--- src/rtl/jpeg_block_sequencer.sv ---
// jpeg_block_sequencer
//   Per-8x8-block controller for the HW_JPEGenc datapath. One start/busy
//   handshake runs one block through: input buffer load -> DCT_2D -> DCT
//   result capture -> row-wise Quantize/zigzag fill -> zigzag scan ->
//   Huffman encode.
//
// Optional build macro: JPEG_SEQ_PERF_EN adds the blk_count/last_cycles
// performance counters. When it is undefined those ports do not exist.
//
// Parameters
//   DCT_LATENCY    cycles from dct_enable until DCT_2D output valid (>=1)
//   QUANT_LATENCY  Quantize clk-to-out latency in cycles (>=0)
//   HUFF_TIMEOUT   max cycles waiting for huff_done before abort (>=2)
//
// Ports
//   clock, reset_n       system clock, async active-low reset
//   start                request one block (accepted only while idle)
//   load_mode            sampled with start: 0 parallel load, 1 serial load
//   luma_in              sampled with start: 1 luminance, 0 chrominance
//   pix_valid            serial-load beat qualifier
//   huff_done            Huffman controller finished the block
//   abort                synchronous return to IDLE
//   busy                 high from accepted start through the block_done cycle
//   input_enable         parallel buffer load strobe
//   input_1pix_enable    serial buffer load strobe (pix_valid while serial LOAD)
//   dct_enable           DCT start pulse
//   dct_end_enable       DCT result capture pulse
//   matrix_row[7:0]      current Quantize/zigzag row 0..7
//   zigzag_input_enable  write current quantized row into zigzag buffer
//   zigag_enable         zigzag scan pulse
//   Huffman_start        Huffman encode start pulse
//   is_luminance         luma_in latched for the whole block
//   block_done           one-cycle end-of-block pulse
//   timeout_err          sticky Huffman timeout flag, cleared by next start
//   blk_count[15:0]      (perf) completed blocks, wrapping
//   last_cycles[15:0]    (perf) busy cycles of last completed block, saturating
//
// state      | meaning
// -----------+---------------------------------------------------------
// S_IDLE     | waiting for start
// S_LOAD     | input buffer load (1 cycle parallel, 64 beats serial)
// S_DCT_GO   | dct_enable pulse
// S_DCT_WAIT | waiting DCT_LATENCY cycles for DCT_2D output
// S_DCT_CAP  | dct_end_enable pulse
// S_QUANT    | rows 0..7, QUANT_LATENCY+1 cycles each
// S_ZZ       | zigag_enable pulse
// S_HUFF_GO  | Huffman_start pulse, timeout timer loaded
// S_HUFF_WAIT| waiting for huff_done or timeout
// S_DONE     | block_done pulse
module jpeg_block_sequencer #(
  parameter int DCT_LATENCY   = 4,
  parameter int QUANT_LATENCY = 1,
  parameter int HUFF_TIMEOUT  = 1024
) (
  input  logic        clock,
  input  logic        reset_n,
  input  logic        start,
  input  logic        load_mode,
  input  logic        luma_in,
  input  logic        pix_valid,
  input  logic        huff_done,
  input  logic        abort,
  output logic        busy,
  output logic        input_enable,
  output logic        input_1pix_enable,
  output logic        dct_enable,
  output logic        dct_end_enable,
  output logic [7:0]  matrix_row,
  output logic        zigzag_input_enable,
  output logic        zigag_enable,
  output logic        Huffman_start,
  output logic        is_luminance,
  output logic        block_done,
  output logic        timeout_err
`ifdef JPEG_SEQ_PERF_EN
  ,
  output logic [15:0] blk_count,
  output logic [15:0] last_cycles
`endif
);

  // One shared down-counter serves all timed states, so size it for the largest load.
  localparam int T_A    = (DCT_LATENCY > HUFF_TIMEOUT) ? DCT_LATENCY : HUFF_TIMEOUT;
  localparam int T_MAX  = (T_A > QUANT_LATENCY + 1) ? T_A : QUANT_LATENCY + 1;
  localparam int TMR_W  = $clog2(T_MAX + 1);

  typedef enum logic [3:0] {
    S_IDLE,
    S_LOAD,
    S_DCT_GO,
    S_DCT_WAIT,
    S_DCT_CAP,
    S_QUANT,
    S_ZZ,
    S_HUFF_GO,
    S_HUFF_WAIT,
    S_DONE
  } state_t;

  state_t           state, state_nxt;
  logic [TMR_W-1:0] tmr, tmr_nxt;
  logic [2:0]       row, row_nxt;
  logic [5:0]       pix_cnt, pix_nxt;
  logic             serial_q;
  logic             accept;
  logic             err_set;

  always_comb begin
    state_nxt = state;
    tmr_nxt   = tmr;
    row_nxt   = row;
    pix_nxt   = pix_cnt;
    accept    = 1'b0;
    err_set   = 1'b0;
    case (state)
      S_IDLE: begin
        if (start) begin
          accept    = 1'b1;
          pix_nxt   = '0;
          state_nxt = S_LOAD;
        end
      end
      S_LOAD: begin
        if (!serial_q) begin
          state_nxt = S_DCT_GO;
        end else if (pix_valid) begin
          pix_nxt = pix_cnt + 6'd1;
          if (pix_cnt == 6'd63) state_nxt = S_DCT_GO;
        end
      end
      S_DCT_GO: begin
        state_nxt = S_DCT_WAIT;
        tmr_nxt   = TMR_W'(DCT_LATENCY - 1);
      end
      S_DCT_WAIT: begin
        if (tmr == '0) state_nxt = S_DCT_CAP;
        else           tmr_nxt   = tmr - TMR_W'(1);
      end
      S_DCT_CAP: begin
        state_nxt = S_QUANT;
        row_nxt   = '0;
        tmr_nxt   = TMR_W'(QUANT_LATENCY);
      end
      S_QUANT: begin
        if (tmr == '0) begin
          if (row == 3'd7) begin
            state_nxt = S_ZZ;
            row_nxt   = '0;
          end else begin
            row_nxt = row + 3'd1;
            tmr_nxt = TMR_W'(QUANT_LATENCY);
          end
        end else begin
          tmr_nxt = tmr - TMR_W'(1);
        end
      end
      S_ZZ: begin
        state_nxt = S_HUFF_GO;
      end
      S_HUFF_GO: begin
        state_nxt = S_HUFF_WAIT;
        tmr_nxt   = TMR_W'(HUFF_TIMEOUT - 1);
      end
      S_HUFF_WAIT: begin
        // huff_done on the terminal-count cycle still counts as a clean finish.
        if (huff_done) begin
          state_nxt = S_DONE;
        end else if (tmr == '0) begin
          state_nxt = S_DONE;
          err_set   = 1'b1;
        end else begin
          tmr_nxt = tmr - TMR_W'(1);
        end
      end
      S_DONE: begin
        state_nxt = S_IDLE;
      end
      default: begin
        state_nxt = S_IDLE;
      end
    endcase
    // abort wins over everything, including a start seen in IDLE.
    if (abort) begin
      state_nxt = S_IDLE;
      tmr_nxt   = '0;
      row_nxt   = '0;
      accept    = 1'b0;
      err_set   = 1'b0;
    end
  end

  // Strobes are registered decodes of the next state so they line up with the state register.
  always_ff @(posedge clock or negedge reset_n) begin
    if (!reset_n) begin
      state               <= S_IDLE;
      tmr                 <= '0;
      row                 <= '0;
      pix_cnt             <= '0;
      serial_q            <= 1'b0;
      is_luminance        <= 1'b0;
      timeout_err         <= 1'b0;
      busy                <= 1'b0;
      input_enable        <= 1'b0;
      dct_enable          <= 1'b0;
      dct_end_enable      <= 1'b0;
      zigzag_input_enable <= 1'b0;
      zigag_enable        <= 1'b0;
      Huffman_start       <= 1'b0;
      block_done          <= 1'b0;
    end else begin
      state               <= state_nxt;
      tmr                 <= tmr_nxt;
      row                 <= row_nxt;
      pix_cnt             <= pix_nxt;
      busy                <= (state_nxt != S_IDLE);
      input_enable        <= accept && !load_mode;
      dct_enable          <= (state_nxt == S_DCT_GO);
      dct_end_enable      <= (state_nxt == S_DCT_CAP);
      zigzag_input_enable <= (state_nxt == S_QUANT) && (tmr_nxt == '0);
      zigag_enable        <= (state_nxt == S_ZZ);
      Huffman_start       <= (state_nxt == S_HUFF_GO);
      block_done          <= (state_nxt == S_DONE);
      if (accept) begin
        serial_q     <= load_mode;
        is_luminance <= luma_in;
        timeout_err  <= 1'b0;
      end else if (err_set) begin
        timeout_err <= 1'b1;
      end
    end
  end

  // Serial strobe follows pix_valid in the same cycle so the buffer sees each beat as it arrives.
  assign input_1pix_enable = (state == S_LOAD) && serial_q && pix_valid;
  assign matrix_row        = {5'b00000, row};

`ifdef JPEG_SEQ_PERF_EN
  logic [15:0] cyc_cnt;

  always_ff @(posedge clock or negedge reset_n) begin
    if (!reset_n) begin
      cyc_cnt     <= '0;
      blk_count   <= '0;
      last_cycles <= '0;
    end else begin
      if (accept) begin
        cyc_cnt <= 16'd1;
      end else if ((state_nxt != S_IDLE) && (cyc_cnt != 16'hFFFF)) begin
        cyc_cnt <= cyc_cnt + 16'd1;
      end
      if (state == S_DONE) begin
        blk_count   <= blk_count + 16'd1;
        last_cycles <= cyc_cnt;
      end
    end
  end
`endif

endmodule

--- config.mk ---
export PLATFORM = ihp-sg13g2
export DESIGN_NAME = jpeg_block_sequencer
export DESIGN_NICKNAME = d
export VERILOG_FILES = /design/src/rtl/jpeg_block_sequencer.sv
export SDC_FILE = /design/constraint.sdc
export NUM_CORES = 1
export LEC_CHECK = 0
export ABC_AREA = 1
export BUFFER_PORTS_ARGS = -buffer_cell sg13g2_buf_2
export CAP_MARGIN = 10
export CORE_MARGIN = 30
export CORE_UTILIZATION = 55
export DETAILED_ROUTE_END_ITERATION = 16
export PLACE_DENSITY = 0.78
export SKIP_CTS_REPAIR_TIMING = 1
export SKIP_LAST_GASP = 1
export SLEW_MARGIN = 20
export SYNTH_ARGS = -nofsm -noshare
export SYNTH_HDL_FRONTEND = slang
export SYNTH_SLANG_ARGS = --single-unit
--- constraint.sdc ---
create_clock -name clock -period 3.18 [get_ports clock]
set_input_delay 0.954 -clock clock [delete_from_list [all_inputs] [get_ports clock]]
set_output_delay 0.954 -clock clock [all_outputs]
set_load 0.05 [all_outputs]
==> results of run 1 <==
[placed cells by master (no fill, tap or decap), types with 9 or more instances in the layout]
cell,n
dfrbpq_1,35
buf_1,9
nand3_1,23
nor2_1,34
nand2_1,47
a21oi_1,30
buf_4,9
o21ai_1,9
inv_1,48
buf_2,21
[kinds of logic after synthesis]
| family | after synthesis | synth area share, % |
|---|---|---|
| AO/OA/AOI/OAI | 41 | 10.53 |
| XOR/XNOR | 5 | 2.015 |
| flip-flops | 35 | 47.61 |
| other | 1 | 0.2015 |
| buffers and inverters | 50 | 8.111 |
| AND/OR/NAND/NOR | 133 | 31.03 |
| multiplexers | 1 | 0.5038 |
[how the worst max path moves through the flow]
stage | to | slack, ps | cells after the start
2_1_floorplan | input_1pix_enable | 1010 | 2
5_1_grt | input_1pix_enable | 850 | 4
6_report | input_1pix_enable | 900 | 4
4_1_cts | input_1pix_enable | 890 | 4
3_5_place_dp | input_1pix_enable | 890 | 4
3_3_place_gp | input_1pix_enable | 900 | 4
[flip-flops by register name, indices dropped and copies added (netlist names), 3 cells and up]
name and flops:
state 4, pix_cnt 6, tmr 11, row 3
[final cells by class]
class / instances / area, sq um
fillers: 347 / 2415
tie cells: 5 / 36.29
repair buffers: 30 / 255.8
inverters: 43 / 234.1
multi-input cells: 180 / 1588
clock inverters: 5 / 27.22
flip-flops and latches: 35 / 1715
clock buffers: 9 / 130.6
[tightest hold or removal path, cell delays in order, from the launching register on]
cell and delay (ps):
dfrbpq_1 180, a21oi_1 40, nor2b_1 30
[power groups by stage]
stage               logic, mW  registers, mW  clock network, mW
floorplan               0.152          0.700                  0
global placement        0.227          0.680                  0
detailed placement      0.231          0.681                  0
CTS                     0.233          0.674              0.220
global route            0.258          0.678              0.236
finish                  0.231          0.674              0.215
[through the flow]
stage | area, sq um | instances | total power [mW]
global placement | 3828 | 293 | 0.9066
floorplan | 3631 | 270 | 0.8524
finish | 3986 | 307 | 1.121
CTS | 3986 | 307 | 1.127
detailed placement | 3828 | 293 | 0.9126
global route | 3986 | 307 | 1.172
[metal layers]
| layer | track usage, % | up-vias | share of wire (%) |
|---|---|---|---|
| Metal5 | 0 | - | 0 |
| Metal1 | - | 946 | - |
| Metal4 | 0 | 0 | 1.3 |
| Metal3 | 7.173 | 27 | 45 |
| Metal2 | 11.39 | 739 | 54 |
==> out/results.ini, run 1 <==
[run_status]
status=finished, final reports clean

[global_route]
grt_pass1_wl_mm=9.936
grt_max_degree=9
antenna_found_initial=0
grt_pass1_vias=1706
grt_overflow_total=0
track_usage_pct=4.525

[setup_path]
critPathLaunch=pix_valid
path_cells=buf_2 -> nand2_1 -> inv_1 -> buf_2
path_class=primary input to output pin
cp_slowest_cell=buf_2
critPathBufInv=3
worstReg2RegEnd=zigzag_input_enable
cp-start-kind=primary input
crit_arrival_ps=1330
crit_fanout=3
critPathCaptureType=output pin
cp_common_cell=buf_2
r2r_cells=12
crit_family=buffers and inverters
r2r-start=tmr[0]
required_ps=2230
ff2ff_setup_slack_ps=1290
slowest_delay_ps=160

[yosys]
yosysMostFrequentCell=nand2_1
ys_top_cells_by_area=dfrbpq_1 48%, nand2_1 9.5%, a21oi_1 7.6%, nor2_1 6.9%, inv_1 6.5%
yosys.area.top_type=dfrbpq_1
synth.distinct_cells=24
yosysSeqAreaShare_pct=47.61
yosysWarnings=1
synth_area_per_cell_sq_um=13.54
synth.cell_area_sq_mm=0.003602
synth-seq-cells=35
synth_commonest_cells=47 x nand2_1, 43 x inv_1, 35 x dfrbpq_1
synth_top_area_share_pct=47.61
synthFlopType=dfrbpq_1
synthCells=266

[floorplan]
start_util_pct=56.26
dieWidth_um=140.9
coreArea_sq_mm=0.006401
taps=0
fp-row-count=21
io_pins=27
fp.dieH_um=140.9
die_area_sq_mm=0.01986

[cells_and_area]
areaGrowthSynthToFinish_pct=10.68
layout-drive-gt1-share_pct=12.05
post-route-util_pct=62.27
nets=312
n_antenna_cell=0

[timing]
setup_slack_ps=897.1
finClkSkew_ps=6.131
hold_slack_ps=284.7
slew-limit-headroom_pct=85.31
fin_setup_tns_ps=0
rsz0062_at_grt=no
period_share_pct=71.79
hold_viol=0
min_period_ps=2283
max_slew.worst_pin.slew_ps=368.4
drv_slew=0
setup_violations=0
drv_fanout=0
fmax_mhz=438.0

[clock_network]
cts.clk_slew.worst_paths_ps=40
worstSkewPairLatency_ps=230
clock_sinks=35
clockBufferDepth=2
tritoncts=built
cts_buffers=9
clock-root-buffer=buf_4
h-tree-depth=3

[worst_hold_path]
min_path_cells=2
hp-class=flip-flop to flip-flop
min-delay-start=pix_cnt[5]
hold-path-endpoint=pix_cnt[5]

[route]
num_vias=1712
dr.pass1.iters=4
wl_per_cell_um=20.78
wl_metal4_um=82
wl_metal3_mm=2.845
via_per_inst=5.577
antenna_left=0
drc=0
routed_wl_mm=6.380
drtIter0Drc=91
wl_metal2_mm=3.453

[flow_run]
cap_violations=0

[place]
place.gp.congestion=0.4899
dp_slack_ps=892.6
hpwl_mm=5.061
port_buffers=21

[pwr]
ir_drop_mv=1.990
p_switching_uw=286.6
power_leakage_nw=167.2
p_int_uw=834.0
p_per_area_mw_per_mm2=281.1
p_comb_share_pct=20.7
clkPwrFrac_pct=19.2
power_frac_seq_pct=60.1
netSwitchingFraction_pct=25.57

Note: power is estimated with default switching activity, not from simulation.
==> run 2, diff against run 1 <==
Settings changed: CORE_UTILIZATION 55 to 52, PLACE_DENSITY 0.78 to 0.77.
Clock period 3.18 ns to 1.95 ns, I/O delays scaled along.
==> out/results.ini, run 2 (same netlist as run 1, synthesis figures left out) <==
[run_status]
status=finished, final reports clean  ; unchanged

[timing]
setup_violations=0  ; unchanged
min_period_ps=1801
drv_fanout=0  ; unchanged
drv_slew=0  ; unchanged
period_share_pct=92.34
slew-limit-headroom_pct=90.92  ; was 85.31%
fmax_mhz=555.3
max_slew.worst_pin.slew_ps=227.7  ; was 368.4 ps
fin_setup_tns_ps=0  ; unchanged
finClkSkew_ps=3.463  ; was 6.131 ps
rsz0062_at_grt=no  ; unchanged
setup_slack_ps=149.3  ; was 897.1 ps
hold_viol=0  ; unchanged

[place]
placed_cell_area_sq_mm=0.003857  ; was 0.003828 sq mm
dp_slack_ps=209.2  ; was 892.6 ps
place.gp.congestion=0.4911  ; was 0.4899
port_buffers=21  ; unchanged
hpwl_mm=5.239  ; was 5.061 mm
numPlacedInstances=297  ; was 293

[global_route]
antenna_found_initial=0  ; unchanged
track_usage_pct=4.692  ; was 4.525%
grt_overflow_total=0  ; unchanged
grt_pass1_vias=1865  ; was 1706
grt_pass1_wl_mm=10.68  ; was 9.936 mm
grt_max_degree=9  ; unchanged

[cells_and_area]
largest_reg_flops=11  ; unchanged
layout-drive-gt1-share_pct=11.90  ; was 12.05%
final_common_cell=inv_1  ; unchanged
top_register=tmr  ; unchanged
regArea_sq_mm=0.001715  ; unchanged
fillers=365  ; was 347
final_cells=311  ; was 307
multi_input_area_sq_mm=0.001588  ; unchanged
fin_area_sq_mm=0.004015  ; was 0.003986 sq mm
top_regs=tmr (11), pix_cnt (6), state (4)  ; unchanged
n_antenna_cell=0  ; unchanged
areaGrowthSynthToFinish_pct=11.49  ; was 10.68%
most-common-layout-cells=48 x inv_1, 47 x nand2_1, 35 x dfrbpq_1  ; unchanged
nets=316  ; was 312

[clock_network]
cts_buffers=9  ; unchanged
h-tree-depth=3  ; unchanged
worstSkewPairLatency_ps=220  ; was 230 ps
clock-root-buffer=buf_4  ; unchanged
clockBufferDepth=2  ; unchanged
clock_sinks=35  ; unchanged
tritoncts=built  ; unchanged
cts.clk_slew.worst_paths_ps=40  ; about the same

[setup_path]
crit_arrival_ps=1220  ; was 1330 ps
crit_family=simple AND/OR/NAND/NOR gates  ; was buffers and inverters
worstReg2RegEnd=zigzag_input_enable  ; unchanged
crit_fanout=4  ; was 3
required_ps=1360  ; was 2230 ps
cp_slowest_cell=dfrbpq_1  ; was buf_2
slowest_delay_ps=200  ; was 160 ps
critPathLaunch=state[3]  ; was pix_valid
critPathBufInv=2  ; was 3
path_class=flip-flop to output pin  ; was primary input to output pin
ff2ff_setup_slack_ps=250  ; was 1290 ps
cp-start-kind=flip-flop  ; was primary input
worst-path-stages=6  ; was 4
worstSetupEndpoint=input_1pix_enable  ; unchanged
r2r_cells=13  ; was 12
path_cells=nor2_1 -> nand3_1 -> nor2_1 -> nand2_1 -> inv_1 -> buf_2  ; was buf_2 -> nand2_1 -> inv_1 -> buf_2
r2r-start=tmr[0]  ; unchanged
critPathCaptureType=output pin  ; unchanged
cp_common_cell=nor2_1  ; was buf_2

[route]
dr.pass1.iters=4  ; unchanged
wl_per_cell_um=21.32  ; was 20.78 um
antenna_left=0  ; unchanged
drtIter0Drc=99  ; was 91
num_vias=1794  ; was 1712
drc=0  ; unchanged
via_per_inst=5.768  ; was 5.577
routed_wl_mm=6.631  ; was 6.380 mm

[pwr]
ir_drop_mv=3.526  ; was 1.990 mV
p_per_area_mw_per_mm2=455.6  ; was 281.1 mW/mm^2
p_total_mw=1.829  ; was 1.121 mW
power_leakage_nw=172.7  ; was 167.2 nW

[floorplan]
coreArea_sq_mm=0.006554  ; was 0.006401 sq mm
die_area_sq_mm=0.02051  ; was 0.01986 sq mm
fp-row-count=21  ; unchanged
taps=0  ; unchanged
start_util_pct=54.96  ; was 56.26%
dieWidth_um=143.2  ; was 140.9 um
fp.dieH_um=143.2  ; was 140.9 um
io_pins=27  ; unchanged

[worst_hold_path]
hp-class=flip-flop to flip-flop  ; unchanged

[flow_run]
cap_violations=0  ; unchanged

==> run 2: cell type report <==
type,instances,share of cell area [%]
Multi-Input combinational cell,180,39.54
Clock buffer,9,3.254
Clock inverter,5,0.6778
Inverter,43,5.829
Sequential cell,35,42.70
Tie cell,5,0.9037
Timing Repair Buffer,34,7.094
==> run 2: per-stage QoR <==
step	util [%]	hold slack, ps
2_1_floorplan	-	259.5
3_3_place_gp	58.86	268.7
3_5_place_dp	58.86	285.8
4_1_cts	61.27	297.3
5_1_grt	61.27	308.5
6_report	61.27	293.6
==> run 2: worst reg2reg max path, stage delays in order (launching register included) <==
cell and delay (ps):
dfrbpq_1 210, nor2_2 110, nand3_1 170, nor3_2 120
nand3_1 200, nor2_1 130, nand3_1 110, nand2_1 70
nand2_1 110, nor2_1 100, nand2_1 70, nor2_1 60
nand2_1 60, nor2_1 60
==> run 2: power by group <==
group | total (mW) | switching, mW | internal, mW
sequential | 1.10 | 0.0327 | 1.07
combinational | 0.386 | 0.265 | 0.121
clock | 0.345 | 0.168 | 0.176
total | 1.83 | 0.466 | 1.36
==> run 2: layer usage <==
metal   vias to the layer above  track usage, %  routed length [um]
Metal4                        0               0                 123
Metal2                      811           11.10                3399
Metal3                       26           7.991                3107
Metal1                      957               -                   -
Metal5                        -               0                   0
==> run 2: worst min path at each step <==
stage | from | slack (ps) | cells after the start | end
global placement | pix_cnt[5] | 270 | 2 | pix_cnt[5]
global route | pix_cnt[3] | 310 | 2 | pix_cnt[3]
finish | pix_cnt[3] | 290 | 2 | pix_cnt[3]
floorplan | pix_cnt[5] | 260 | 2 | pix_cnt[5]
detailed placement | pix_cnt[5] | 290 | 2 | pix_cnt[5]
CTS | pix_cnt[5] | 300 | 2 | pix_cnt[5]
==> run 3, diff against run 2 <==
Settings changed: REMOVE_ABC_BUFFERS set to 1.
==> out/results.ini, run 3 (same netlist as run 1, synthesis figures left out) <==
[clock_network]
clockBufferDepth=2  ; unchanged
worstSkewPairLatency_ps=230  ; was 220 ps
cts.clk_slew.worst_paths_ps=40  ; about the same
cts_buffers=9  ; unchanged
h-tree-depth=3  ; unchanged
tritoncts=built  ; unchanged
clock-root-buffer=buf_4  ; unchanged
clock_sinks=35  ; unchanged

[setup_path]
required_ps=1360  ; about the same
worstReg2RegEnd=zigzag_input_enable  ; unchanged
cp-start-kind=flip-flop  ; unchanged
critPathBufInv=2  ; unchanged
critPathCaptureType=output pin  ; unchanged
path_cells=nor2_1 -> nand3_1 -> nor2_1 -> nand2_1 -> inv_1 -> buf_2  ; unchanged
r2r_cells=9  ; was 13
crit_fanout=4  ; unchanged
cp_slowest_cell=dfrbpq_1  ; unchanged
crit_family=simple AND/OR/NAND/NOR gates  ; unchanged
slowest_delay_ps=200  ; about the same
cp_common_cell=nor2_1  ; unchanged
path_class=flip-flop to output pin  ; unchanged
crit_arrival_ps=1200  ; was 1220 ps
r2r-start=tmr[0]  ; unchanged
ff2ff_setup_slack_ps=240  ; was 250 ps

[global_route]
track_usage_pct=4.652  ; was 4.692%
grt_pass1_vias=1819  ; was 1865
grt_max_degree=9  ; unchanged
grt_pass1_wl_mm=10.42  ; was 10.68 mm
grt_overflow_total=0  ; unchanged
antenna_found_initial=0  ; unchanged

[timing]
drv_slew=0  ; unchanged
slew-limit-headroom_pct=89.96  ; was 90.92%
setup_violations=0  ; unchanged
max_slew.worst_pin.slew_ps=251.7  ; was 227.7 ps
period_share_pct=91.62  ; was 92.34%
fin_setup_tns_ps=0  ; unchanged
min_period_ps=1787  ; was 1801 ps
finClkSkew_ps=7.086  ; was 3.463 ps
hold_viol=0  ; unchanged
rsz0062_at_grt=no  ; unchanged
fmax_mhz=559.7  ; was 555.3 MHz
drv_fanout=0  ; unchanged

[cells_and_area]
fillers=381  ; was 365
final_common_cell=inv_1  ; unchanged
layout-drive-gt1-share_pct=12.30  ; was 11.90%
top_register=tmr  ; unchanged
largest_reg_flops=11  ; unchanged
n_antenna_cell=0  ; unchanged
fin_area_sq_mm=0.004003  ; was 0.004015 sq mm
areaGrowthSynthToFinish_pct=11.13  ; was 11.49%
most-common-layout-cells=48 x inv_1, 47 x nand2_1, 35 x dfrbpq_1  ; unchanged
regArea_sq_mm=0.001715  ; unchanged
post-route-util_pct=61.07  ; was 61.27%
top_regs=tmr (11), pix_cnt (6), state (4)  ; unchanged
multi_input_area_sq_mm=0.001588  ; unchanged
nets=314  ; was 316

[floorplan]
taps=0  ; unchanged
coreArea_sq_mm=0.006554  ; unchanged
die_area_sq_mm=0.02051  ; unchanged
dieWidth_um=143.2  ; unchanged
fp-row-count=21  ; unchanged
fp.dieH_um=143.2  ; unchanged
start_util_pct=54.96  ; unchanged
io_pins=27  ; unchanged

[worst_hold_path]
min-delay-start=timeout_err  ; was pix_cnt[3]
min_path_cells=2  ; unchanged
hold-path-endpoint=timeout_err  ; was pix_cnt[3]
hp-class=flip-flop to flip-flop  ; unchanged

[route]
dr.pass1.iters=4  ; unchanged
antenna_left=0  ; unchanged
drc=0  ; unchanged
drtIter0Drc=67  ; was 99
via_per_inst=5.553  ; was 5.768
wl_per_cell_um=21.24  ; was 21.32 um
num_vias=1716  ; was 1794
routed_wl_mm=6.562  ; was 6.631 mm

[place]
port_buffers=21  ; unchanged
hpwl_mm=5.307  ; was 5.239 mm
placed_cell_area_sq_mm=0.003845  ; was 0.003857 sq mm
place.gp.congestion=0.4787  ; was 0.4911

[pwr]
p_int_mw=1.362  ; was 1.363 mW
netSwitchingFraction_pct=25.51  ; was 25.49%
ir_drop_mv=5.780  ; was 3.526 mV
p_total_mw=1.829  ; about the same
p_per_area_mw_per_mm2=457.0  ; was 455.6 mW/mm^2
clkPwrFrac_pct=19.1  ; was 18.8%
p_switching_uw=466.7  ; was 466.4 uW
power_leakage_nw=173.0  ; was 172.7 nW
p_comb_share_pct=20.9  ; was 21.1%
power_frac_seq_pct=60.0  ; about the same

[run_status]
status=finished, final reports clean  ; unchanged

[flow_run]
cap_violations=0  ; unchanged

==> run 3: worst reg2reg max path, delay by kind of cell, from the launching register on <==
| family | cells | stage delay [ps] |
|---|---|---|
| DFF | 1 | 220 |
| AOI/OAI and AO/OA | 1 | 130 |
| and+or+nand+nor | 8 | 1250 |
==> run 3: layer usage <==
metal	wire length [um]	up-vias	GRT usage, %
Metal5	0	-	0
Metal4	74	0	0
Metal3	3022	13	7.798
Metal2	3464	750	11.16
Metal1	-	953	-
==> run 3: area by class of cell <==
| cell class | count | area share (%) |
|---|---|---|
| flip-flops and latches | 35 | 42.84 |
| multi-input cells | 180 | 39.66 |
| repair buffers | 32 | 6.800 |
| inverters | 43 | 5.848 |
| clock buffers | 9 | 3.264 |
| tie cells | 5 | 0.9066 |
| clock inverters | 5 | 0.6800 |
==> run 3: metrics by stage <==
step / hold WS, ps / worst slack, ps / instances
finish: 300.8 / 163.4 / 309
CTS: 300.6 / 150.1 / 309
global route: 313.6 / 31.13 / 309
detailed placement: 287.6 / 197.9 / 295
floorplan: 259.5 / 391.3 / 263
global placement: 270.7 / 231.0 / 295
==> run 3: worst max-delay path by stage <==
stage	from	end	slack, ps	cells past startpoint
finish	state[2]	input_1pix_enable	160	6
CTS	state[3]	input_1pix_enable	150	6
global placement	huff_done	zigzag_input_enable	230	11
floorplan	tmr[0]	zigzag_input_enable	390	11
detailed placement	huff_done	zigzag_input_enable	200	11
global route	state[2]	input_1pix_enable	30	6
==> run 3: power groups by stage <==
stage	Combinational [mW]	Sequential [mW]	Clock [mW]
2_1_floorplan	0.236	1.14	0
3_3_place_gp	0.378	1.11	0
3_5_place_dp	0.381	1.11	0
4_1_cts	0.384	1.10	0.357
5_1_grt	0.425	1.10	0.381
6_report	0.382	1.10	0.349
